File: config.mk
export PLATFORM = asap7
export DESIGN_NAME = fetch_cache_ctrl
export DESIGN_NICKNAME = d
export VERILOG_FILES = /design/src/rtl/fetch_cache_ctrl.sv
export SDC_FILE = /design/constraint.sdc
export NUM_CORES = 1
export LEC_CHECK = 0
export ABC_AREA = 1
export BUFFER_PORTS_ARGS = -buffer_cell BUFx2_ASAP7_75t_R
export CAP_MARGIN = 20
export CORE_MARGIN = 0.75
export CORE_UTILIZATION = 25
export CORNER = BC
export CTS_BUF_LIST = BUFx4_ASAP7_75t_R BUFx8_ASAP7_75t_R
export DETAILED_ROUTE_END_ITERATION = 12
export PLACE_DENSITY = 0.53
export SLEW_MARGIN = 20
export SYNTH_ARGS = -nofsm -noshare
export SYNTH_HDL_FRONTEND = slang
export SYNTH_SLANG_ARGS = --single-unit
File: constraint.sdc
# times in ps, capacitances in fF
create_clock -name clk -period 210 [get_ports clk]
set_clock_uncertainty 20 [all_clocks]
set_input_delay 0 -clock clk [delete_from_list [all_inputs] [get_ports clk]]
set_output_delay 0 -clock clk [all_outputs]
set_load 1 [all_outputs]
File: src/rtl/fetch_cache_ctrl.sv
// fetch_cache_ctrl: serves cached-miss line refills and uncached single-word
// fetches for the fetch sequencer. Each request becomes one burst read on the
// memory port. Completion is reported with a one-cycle pulse, and that pulse
// is withheld if the requester dropped its request while the burst was running.
module fetch_cache_ctrl #(
  parameter int LINE_WORDS = 8
) (
  input  logic        clk,
  input  logic        resetn,
  input  logic        req_miss,
  input  logic        req_uncached,
  input  logic [31:0] req_paddr,
  input  logic        req_hit,
  output logic        mem_arvalid,
  output logic [31:0] mem_araddr,
  output logic [7:0]  mem_arlen,
  input  logic        mem_arready,
  input  logic        mem_rvalid,
  input  logic [31:0] mem_rdata,
  output logic        mem_rready,
  output logic        refill_wen,
  output logic [31:0] refill_addr,
  output logic [31:0] refill_data,
  output logic        refill_inv,
  output logic        refill_commit,
  output logic        refilled_hit,
  output logic        uncached_done,
  output logic [31:0] uncached_data
);

  localparam int CNT_W = (LINE_WORDS > 1) ? $clog2(LINE_WORDS) : 1;
  localparam int OFF_W = CNT_W + 2;
  localparam logic [31:0] LINE_MASK = ~((32'd1 << OFF_W) - 32'd1);
  localparam logic [CNT_W-1:0] LAST_CNT = CNT_W'(LINE_WORDS - 1);
  localparam logic [7:0] LINE_ARLEN = 8'(LINE_WORDS - 1);

  typedef enum logic [1:0] {IDLE, AR, RD, DONE} state_t;

  // Kind of the operation in flight: a full line refill or one uncached word.
  localparam logic KIND_LINE = 1'b0;
  localparam logic KIND_UNC  = 1'b1;

  state_t            state_reg;
  logic              kind_reg;
  logic [31:0]       base_reg;
  logic [CNT_W-1:0]  cnt_reg;
  logic              abort_reg;
  logic              arvalid_reg;
  logic [31:0]       araddr_reg;
  logic [7:0]        arlen_reg;
  logic              rready_reg;
  logic              inv_reg;
  logic              hit_reg;
  logic              done_reg;
  logic [31:0]       udata_reg;

  logic              beat;
  logic              last_beat;
  logic              req_dropped;
  logic              abort_next;

  // Beat qualification, last-beat detection and abort tracking for the active request.
  always_comb begin
    beat        = (state_reg == RD) && mem_rvalid;
    last_beat   = (kind_reg == KIND_UNC) || (cnt_reg == LAST_CNT);
    req_dropped = (kind_reg == KIND_UNC) ? !req_uncached : !req_miss;
    abort_next  = abort_reg || req_dropped;
  end

  // Cache array write port: driven in the same cycle as each line beat, and
  // carrying the line base during the invalidate pulse; zero otherwise.
  always_comb begin
    refill_wen    = beat && (kind_reg == KIND_LINE);
    refill_commit = refill_wen && last_beat;
    refill_inv    = inv_reg;
    refill_data   = 32'd0;
    refill_addr   = 32'd0;
    if (refill_wen) begin
      refill_addr = base_reg + {{(30 - CNT_W){1'b0}}, cnt_reg, 2'b00};
      refill_data = mem_rdata;
    end else if (inv_reg) begin
      refill_addr = base_reg;
    end
  end

  assign mem_arvalid   = arvalid_reg;
  assign mem_araddr    = araddr_reg;
  assign mem_arlen     = arlen_reg;
  assign mem_rready    = rready_reg;
  assign refilled_hit  = hit_reg;
  assign uncached_done = done_reg;
  assign uncached_data = udata_reg;

  // Request FSM: registered launch from IDLE, address phase, data drain, one-cycle completion.
  always_ff @(posedge clk) begin
    if (!resetn) begin
      state_reg   <= IDLE;
      kind_reg    <= KIND_LINE;
      base_reg    <= 32'd0;
      cnt_reg     <= '0;
      abort_reg   <= 1'b0;
      arvalid_reg <= 1'b0;
      araddr_reg  <= 32'd0;
      arlen_reg   <= 8'd0;
      rready_reg  <= 1'b0;
      inv_reg     <= 1'b0;
      hit_reg     <= 1'b0;
      done_reg    <= 1'b0;
      udata_reg   <= 32'd0;
    end else begin
      inv_reg  <= 1'b0;
      hit_reg  <= 1'b0;
      done_reg <= 1'b0;
      case (state_reg)
        IDLE: begin
          abort_reg <= 1'b0;
          if (req_uncached) begin
            kind_reg    <= KIND_UNC;
            base_reg    <= req_paddr & ~32'd3;
            araddr_reg  <= req_paddr & ~32'd3;
            arlen_reg   <= 8'd0;
            arvalid_reg <= 1'b1;
            state_reg   <= AR;
          end else if (req_miss && !req_hit) begin
            kind_reg    <= KIND_LINE;
            base_reg    <= req_paddr & LINE_MASK;
            araddr_reg  <= req_paddr & LINE_MASK;
            arlen_reg   <= LINE_ARLEN;
            arvalid_reg <= 1'b1;
            inv_reg     <= 1'b1;
            state_reg   <= AR;
          end
        end
        AR: begin
          abort_reg <= abort_next;
          if (mem_arready) begin
            arvalid_reg <= 1'b0;
            rready_reg  <= 1'b1;
            cnt_reg     <= '0;
            state_reg   <= RD;
          end
        end
        RD: begin
          abort_reg <= abort_next;
          if (mem_rvalid) begin
            cnt_reg <= cnt_reg + 1'b1;
            if (kind_reg == KIND_UNC) begin
              udata_reg <= mem_rdata;
            end
            if (last_beat) begin
              rready_reg <= 1'b0;
              state_reg  <= DONE;
              if (!abort_next) begin
                hit_reg  <= (kind_reg == KIND_LINE);
                done_reg <= (kind_reg == KIND_UNC);
              end
            end
          end
        end
        DONE: begin
          abort_reg <= 1'b0;
          state_reg <= IDLE;
        end
        default: state_reg <= IDLE;
      endcase
    end
  end

endmodule

==> impl_metrics.toml, run 1 <==
[clock_tree]
cts_tree = "built"
htreeDepth = 3
numCtsBuffers = 9
path_clk_slew_ps = 23
clkSinkCount = 75
cts_buffer_depth = 2
root_buffer = "BUFx4"
clk_latency_ps = 49

[hold_path]
min_path_type = "primary input to flop"

[global_routing]
grt_usage = 0.07935
grt_pass1_wl_mm = 3.466
grt_pass1_vias = 7006
grt_overflow = 0
grt_max_degree = 33

[synth]
synthFlopType = "DFFHQNx1"
yosysSeqAreaShare = 0.2983
synth_compound_area_frac = 0.2366
yosysTopAreaCellShare = 0.2983
ys_warn_count = 1
synthTopCellsByArea = "DFFHQNx1 (30%), NAND2x1 (10%), OA21x2 (8.5%)"
synth_cell_types = 30
yosys.area_share.adder = 0.002784
synth-seq-cells = 75
synth_comb_area_leader = "simple AND/OR/NAND/NOR gates"
ys_top_cells_by_count = "INVx1 (133), NAND2x1 (84), DFFHQNx1 (75), NOR2x1 (69), OA21x2 (61)"
synth.largest_area_cell = "DFFHQNx1"
synthXorXnorAreaFrac = 0.002187
synth_async_sr_flop_share = 0
synth_area_sq_um = 73.32
syn_area_per_cell_sq_um = 0.1101
yosys.area_share.simple = 0.3299
postSynthCellCount = 666
synth_most_common_cell = "INVx1"

[floorplanning]
fp.dieW_um = 18.63
coreArea_sq_um = 291.2
dieHeight_um = 18.63
io_pins = 214
placementRows = 63
start_util = 0.2518
die_area_sq_um = 346.9

[timing]
timing.final.hold_violations = 0
setup_viol = 64
slew_viol_final = 0
maxSlewHeadroom = 0.7484
fin_crit_ps = 265.6
worst_slew_pin_slew_ps = 80.52
final.period_utilization = 1.265
fin_setup_tns_ps = -2201
rsz0062_at_grt = "true"
fmax_mhz = 3765
hold_ws_ps = 0.9895
layout_setup_ws_ps = -55.60

[flow_run]
drv_cap = 0

[status]
violations = "setup timing"
status = "complete, but fails checks"

[placement]
dp_slack_ps = -10.84
hpwl_mm = 1.671
place.gp.congestion = 0.5539
port_buffers = 202
dpl_cell_area_sq_um = 93.81

[power]
powerDensity_mw_per_mm2 = 12300
power_uw = 1579
p_leak_uw = 0.09535
vdd_drop_max_uv = 3473

[worst_setup_path]
critPathKind = "flop to output pin"
critPathBufInv = 4
critPathMaxFanout = 2
required_ps = 190
slowest_stage = "DFFHQNx1"
cp-end-kind = "output pin"
arrival_ps = 246
critPathTopFamily = "buffers and inverters"
cp_cell_sequence = "NOR2x2, FAx1, INVx1, AOI21x1, INVx1, NAND2x1, BUFx3, NOR2x2, AO21x1, NAND2x1, BUFx3"
max_stage_delay_ps = 46
worst_setup_path_start_kind = "flop"

[routing]
firstDrtPassIters = 2
vias_per_cell = 5.773
wl_per_cell_um = 1.848
drt_iter0_markers = 81
num_vias = 7770
routed_wl_mm = 2.488
postRouteAntennaNets = 0
drc = 0

[layout]
n_fill_cell = 1457
drive_gt1_frac = 0.6434
largest_reg_flops = 32
diodes = 0
fin_area_sq_um = 128.4
fin_nets = 1287
area_delta_synth_final_pct = 75.06
metrics by stage:
stage / instances / utilization
floorplan: 674 / -
global placement: 1012 / 0.3222
detailed placement: 1012 / 0.3222
CTS: 1267 / 0.4041
global route: 1346 / 0.4408
finish: 1346 / 0.4408
area by class of cell:
cell class | instances | area (sq um) | share of cell area
clock buffer | 11 | 1.268 | 0.009882
multi-input combinational | 411 | 45.50 | 0.3545
tie | 9 | 0.3937 | 0.003067
sequential | 75 | 21.94 | 0.1709
inverter | 136 | 6.109 | 0.04759
tap | 126 | 3.674 | 0.02862
timing repair buffer | 573 | 48.73 | 0.3796
clock inverter | 5 | 0.7436 | 0.005793
worst register-to-register path, delay by kind of cell (launching register included):
kind	cells	stage delay (ps)
flops	1	46
simple gates	3	48
buf+inv	4	65
compound gates	1	19
timing repair:
item	in CTS	in global routing
gates resized for setup	105	98
setup buffers	24	12
cloned	2	2
hold buffers	213	65
setup endpoints to repair	64	96
endpoints found under the hold margin	75	49
pin swaps	41	45
routing by layer:
| metal | GRT usage | vias up | wire length, um |
|---|---|---|---|
| M7 | 0 | - | 0 |
| M6 | 0 | 0 | 0 |
| M5 | 0.01663 | 0 | 60 |
| M4 | 0.03844 | 89 | 288 |
| M3 | 0.1627 | 480 | 1246 |
| M2 | 0.1685 | 4053 | 892 |
| M1 | - | 3148 | - |
cells in the final DEF, fill, tap and decap left out, drive strengths merged:
master / Yosys / layout
AND2: 49 / 49
AND3: 8 / 8
AND5: 1 / 1
AO21: 24 / 24
AO22: 3 / 3
AO32: 2 / 2
AOI21: 6 / 6
AOI211: 2 / 2
BUF: 43 / 584
CKINVDC: 0 / 1
DFFHQN: 75 / 75
FA: 1 / 1
INV: 136 / 140
NAND2: 85 / 85
NAND3: 19 / 19
NOR2: 73 / 73
NOR3: 5 / 5
OA21: 61 / 61
OA211: 35 / 35
OAI21: 28 / 28
OR2: 6 / 6
OR4: 2 / 2
TIELO: 1 / 9
XOR2: 1 / 1
power breakdown:
| group | leakage, uW | switching, uW | internal [uW] |
|---|---|---|---|
| clock network | 0.00143 | 233 | 166 |
| logic | 0.0815 | 244 | 307 |
| registers | 0.0124 | 37.9 | 591 |
| total | 0.0953 | 515 | 1060 |
path summary, 6_finish.rpt:
| kind | from | end | slack, ps | depth (start not counted) |
|---|---|---|---|---|
| max | cnt_reg[0]$_SDFFE_PN0P_ | refill_addr[26] | -56 | 11 |
| max reg2reg | state_reg[1]$_SDFFE_PN0P_ | uncached_data[19]$_SDFFE_PN0P_ | 5 | 8 |
| min reg2reg | mem_rready$_SDFFE_PN0P_ | mem_rready$_SDFFE_PN0P_ | 24 | 3 |
| min | req_paddr[24] | mem_araddr[24]$_SDFFE_PN0P_ | 1 | 7 |
logic make-up after synthesis:
kind of cell	count (synthesis)
buffers and inverters	179
xor gates and xnor gates	1
other	1
and+or+nand+nor	248
DFF	75
adders and majority gates	1
AOI/OAI and AO/OA	161
Power figures use the tool's default switching activity.
==> run 2, diff against run 1 <==
Settings changed: ABC_AREA 1 to default, HOLD_SLACK_MARGIN from default to 8.0, PLACE_DENSITY 0.53 to 0.54.
==> impl_metrics.toml, run 2 <==
[synth]
synth_most_common_cell = "AO21x1"
synthTopCellsByArea = "DFFHQNx1 (35%), OA211x2 (14%), AO21x1 (12%)"
syn_area_per_cell_sq_um = 0.1151
synthFlopType = "DFFHQNx1"
yosysSeqAreaShare = 0.3487
yosysTopAreaCellShare = 0.3487
postSynthCellCount = 545
synth_cell_types = 31
synth-seq-cells = 75
synth_async_sr_flop_share = 0
ys_top_cells_by_count = "AO21x1 (84), INVx1 (81), OA211x2 (77), DFFHQNx1 (75), BUFx2 (48)"
synth.largest_area_cell = "DFFHQNx1"
synth_area_sq_um = 62.72
ys_warn_count = 1

[layout]
largest_reg_flops = 32
final_cell_mix = "BUFx2 (495), BUFx3 (100), AO21x1 (84), INVx1 (77), OA211x2 (77)"
multi_input_area_sq_um = 35.20
utilization = 0.4801
area_delta_synth_final_pct = 89.66
diodes = 0
fin_nets = 1228
regArea_sq_um = 21.88
n_fill_cell = 1230
final_common_cell = "BUFx2"
drive_gt1_frac = 0.7063

[placement]
dp_slack_ps = -31.68
port_buffers = 202
place.gp.congestion = 0.5657
hpwl_mm = 1.442

[routing]
postRouteAntennaNets = 0
vias_per_cell = 5.997
routed_wl_mm = 2.455
firstDrtPassIters = 4
drc = 0
num_vias = 7658
drt_iter0_markers = 141
wl_per_cell_um = 1.922

[floorplanning]
fp.dieW_um = 17.34
io_pins = 214
coreArea_sq_um = 247.8
start_util = 0.2531
placementRows = 58
dieHeight_um = 17.34
die_area_sq_um = 300.6

[worst_setup_path]
required_ps = 190
arrival_ps = 267
critPathMaxFanout = 10
cp-end-kind = "output pin"
worst_setup_path_start_kind = "flop"
critPathKind = "flop to output pin"
r2r_slack_ps = 8

[timing]
rsz0062_at_grt = "true"
final.period_utilization = 1.365
fin_crit_ps = 286.6
maxSlewHeadroom = 0.7356
worst_slew_pin_slew_ps = 84.60
fmax_mhz = 3489
layout_setup_ws_ps = -76.60
setup_viol = 64
slew_viol_final = 0
timing.final.hold_violations = 0
hold_ws_ps = 10.12

[global_routing]
grt_usage = 0.08135
grt_overflow = 0
grt_max_degree = 38
grt_pass1_vias = 6623
grt_pass1_wl_mm = 3.198

[clock_tree]
root_buffer = "BUFx4"
numCtsBuffers = 9
path_clk_slew_ps = 19
cts_buffer_depth = 2
clkSinkCount = 75
cts_tree = "built"
htreeDepth = 3
clk_latency_ps = 47

[power]
vdd_drop_max_uv = 4555
powerDensity_mw_per_mm2 = 12400
p_leak_uw = 0.08972

[status]
violations = "setup timing"
status = "complete, but fails checks"

[hold_path]
min_path_type = "primary input to flop"

[flow_run]
drv_cap = 0
run 2: cell types whose count changed in the layout (fill, tap and decap cells not counted), sizes merged, moves of 7 or more:
cell	previous run	this run
AO21	24	87
BUF	584	656
INV	140	87
NAND2	85	10
NAND3	19	0
NOR2	73	23
OA21	61	6
OA211	35	77
OAI21	28	8
OR2	6	13
OR3	0	14
OR4	2	13
OR5	0	9
run 2: kinds of logic after synthesis:
logic type	Yosys count	synth area share
DFF	75	0.3487
and+or+nand+nor	143	0.2090
buffers and inverters	136	0.1253
adders and majority gates	2	0.005346
AOI/OAI and AO/OA	187	0.3085
xor gates and xnor gates	1	0.002557
other	1	0.0006974
run 2: repair_timing:
item | in CTS | in global routing
setup buffers | 7 | 9
endpoints found under the hold margin | 75 | 58
resized for setup | 33 | 130
endpoints found under the setup margin | 64 | 64
hold buffers | 184 | 168
cloned | 1 | 4
pin swaps | 16 | 41
run 2: final timing paths:
check                                                 from                             end  depth (start not counted)
worst max-delay path            mem_araddr[3]$_SDFFE_PN0P_                 refill_addr[17]                          8
worst min-delay path                         req_paddr[27]     mem_araddr[27]$_SDFFE_PN0P_                          7
worst max register to register   state_reg[1]$_SDFFE_PN0P_  uncached_data[23]$_SDFFE_PN0P_                          6
worst min register to register    mem_arvalid$_SDFFE_PN0P_        mem_arvalid$_SDFFE_PN0P_                          2
run 2: area by class of cell:
type	count	area share
Clock buffer	11	0.01005
Clock inverter	5	0.002819
Inverter	82	0.03150
Multi-Input combinational cell	334	0.2959
Sequential cell	75	0.1840
Tap cell	116	0.02843
Tie cell	9	0.003309
Timing Repair Buffer	645	0.4441
run 2: routing by layer:
layer	share of wire	global-route usage	wire [um]
M7	0	0	0
M6	0	0	0
M5	0.026	0.01565	65
M4	0.12	0.04047	290
M3	0.49	0.1567	1210
M2	0.36	0.1853	888
run 2: metrics by stage:
step           cells  power [uW]  instance area [sq um]  TNS, ps
6_report        1277        1476                  119.0    -2932
5_1_grt         1277        1522                  119.0    -3455
3_3_place_gp     888       970.5                  83.75   -393.4
2_1_floorplan    553       838.7                  63.25   -88.14
4_1_cts         1096        1381                  100.1    -3563
3_5_place_dp     888       969.9                  83.75   -420.4
run 2: worst max-delay path, stage by stage (launching register included):
cell      delay [ps]
DFFHQNx1          46
OA211x2           33
OR3x2             28
BUFx3             17
OR3x1             23
BUFx6f            16
OA211x2           22
AO21x1            18
BUFx3             14
run 2: where the power goes:
| part | internal, uW | switching [uW] |
|---|---|---|
| Combinational | 307 | 217 |
| Clock | 145 | 201 |
| Sequential | 583 | 22.4 |
==> run 3, diff against run 2 <==
Settings changed: ABC_AREA from default to 1, PLACE_DENSITY 0.54 to 0.53.
==> impl_metrics.toml, run 3 (synthesis results as in run 1) <==
[global_routing]
grt_max_degree = 33
grt_util_m4 = 0.03900
grt_use_m3 = 0.1654
use_m2 = 0.1678
grt_pass1_vias = 7080
grt_busiest_layer = "M2"
grt_pass1_wl_mm = 3.491
grt_overflow = 0
grt_usage = 0.07989

[floorplanning]
coreArea_sq_um = 291.2
start_util = 0.2518
io_pins = 214
fp.dieW_um = 18.63
placementRows = 63
dieHeight_um = 18.63
die_area_sq_um = 346.9

[worst_setup_path]
arrival_ps = 245
critPathBufInv = 4
max_stage_delay_ps = 46
cp_cell_sequence = "NOR2x2, FAx1, INVx1, AOI21x1, INVx1, NAND2x1, BUFx3, NOR2x2, AO21x1, NAND2x1, BUFx3"
worst_setup_path_start_kind = "flop"
slowest_stage = "DFFHQNx1"
r2r_slack_ps = 2
critPathTopFamily = "buffers and inverters"
critPathKind = "flop to output pin"
critPathMaxFanout = 2
cp-end-kind = "output pin"
required_ps = 190

[power]
vdd_drop_max_uv = 3467
p_sw_frac = 0.3267
power_frac_clock = 0.252
p_switching_uw = 518.0
seqPwrFrac = 0.397
comb_power_share = 0.351
p_leak_uw = 0.09693
intPower_uw = 1068
powerDensity_mw_per_mm2 = 12130

[placement]
place.gp.congestion = 0.5539
hpwl_mm = 1.671
dp_slack_ps = -10.84
port_buffers = 202
dp.cells = 1012

[timing]
final.period_utilization = 1.264
timing.final.hold_violations = 0
slew_viol_final = 0
worst_slew_pin_slew_ps = 53.60
rsz0062_at_grt = "true"
fin_crit_ps = 265.4
fmax_mhz = 3768
setup_viol = 64
fin_setup_tns_ps = -2184
maxSlewHeadroom = 0.8325
layout_setup_ws_ps = -55.42

[routing]
wl_m3_mm = 1.264
drt_iter0_markers = 64
num_vias = 7900
wl_m2_um = 924
postRouteAntennaNets = 0
routed_wl_mm = 2.524
dr_wl_m4_um = 276
vias_per_cell = 5.729
firstDrtPassIters = 2
wl_per_cell_um = 1.830
drc = 0

[layout]
largest_reg_flops = 32
final_cell_mix = "BUFx2 (449), INVx1 (129), BUFx3 (94), NAND2x1 (78), DFFHQNx1 (70)"
drive_gt1_frac = 0.6528
diodes = 0
stdcell_count = 1379
n_fill_cell = 1444
area_delta_synth_final_pct = 78.27
fin_nets = 1320
final_common_cell = "BUFx2"
multi_input_area_sq_um = 45.50
regArea_sq_um = 21.94

[clock_tree]
cts_tree = "built"
clk_latency_ps = 49
numCtsBuffers = 9
path_clk_slew_ps = 24
clkSinkCount = 75
cts_buffer_depth = 2
htreeDepth = 3
root_buffer = "BUFx4"

[status]
violations = "setup timing"
status = "complete, but fails checks"

[hold_path]
min_path_type = "primary input to flop"

[flow_run]
drv_cap = 0
==> run 3: cell types whose count changed in the layout (fill, tap and decap cells not counted), sizes merged, moves of 7 or more <==
| cell | previous run | this run |
|---|---|---|
| NOR2 | 23 | 73 |
| BUF | 656 | 617 |
| OR3 | 14 | 0 |
| NAND3 | 0 | 19 |
| NAND2 | 10 | 85 |
| OR2 | 13 | 6 |
| OR5 | 9 | 0 |
| OA211 | 77 | 35 |
| OAI21 | 8 | 28 |
| AO21 | 87 | 24 |
| OR4 | 13 | 2 |
| OA21 | 6 | 61 |
| INV | 87 | 140 |
==> run 3: area by class of cell <==
| cell class | instances | share of cell area |
|---|---|---|
| Timing Repair Buffer | 606 | 0.3907 |
| Multi-Input combinational cell | 411 | 0.3481 |
| Sequential cell | 75 | 0.1679 |
| Inverter | 136 | 0.04674 |
| Tap cell | 126 | 0.02811 |
| Clock buffer | 11 | 0.009704 |
| Clock inverter | 5 | 0.005689 |
| Tie cell | 9 | 0.003012 |
==> run 3: repair_timing <==
action	in CTS	in global routing
gates cloned	2	2
hold buffers	213	98
pin swaps	41	46
setup buffers	24	12
setup endpoints to repair	64	92
hold endpoints to repair	75	47
resized for setup	105	96
==> run 3: power groups by stage <==
stage,sequential (uW),clock [uW],combinational [uW]
floorplan,650,0,236
global placement,650,0,375
detailed placement,650,0,375
CTS,629,408,489
global route,632,420,581
finish,629,400,556
==> run 3: path summary, 6_finish.rpt <==
| kind | cells after the start | start | to |
|---|---|---|---|
| worst max-delay path | 11 | cnt_reg[0]$_SDFFE_PN0P_ | refill_addr[26] |
| worst min-delay path | 8 | mem_rdata[26] | uncached_data[26]$_SDFFE_PN0P_ |
| worst max register to register | 8 | state_reg[1]$_SDFFE_PN0P_ | uncached_data[20]$_SDFFE_PN0P_ |
| worst min register to register | 3 | mem_rready$_SDFFE_PN0P_ | mem_rready$_SDFFE_PN0P_ |
==> run 3: per-layer routing <==
metal | part of all wire | vias to the layer above
M7 | 0 | -
M6 | 0 | 0
M5 | 0.023 | 0
M4 | 0.11 | 91
M3 | 0.50 | 446
M2 | 0.37 | 4148
M1 | - | 3215
==> run 3: worst min-delay path: stages <==
cell     delay [ps]
BUFx2            11
BUFx2            13
BUFx2            13
INVx1             5
BUFx2            12
NAND2x1           5
BUFx2            12
OA211x2          22
==> run 3: metrics by stage <==
step | hold WS [ps] | area (sq um) | total power [uW] | utilization
after global routing | 8.240 | 130.7 | 1633 | 0.4489
final | 9.207 | 130.7 | 1586 | 0.4489
after detailed placement | 0.9947 | 93.81 | 1025 | 0.3222
after global placement | 0.9841 | 93.81 | 1025 | 0.3222
after floorplan | -15.21 | 73.67 | 885.9 | -
after CTS | -39.13 | 117.7 | 1526 | 0.4041
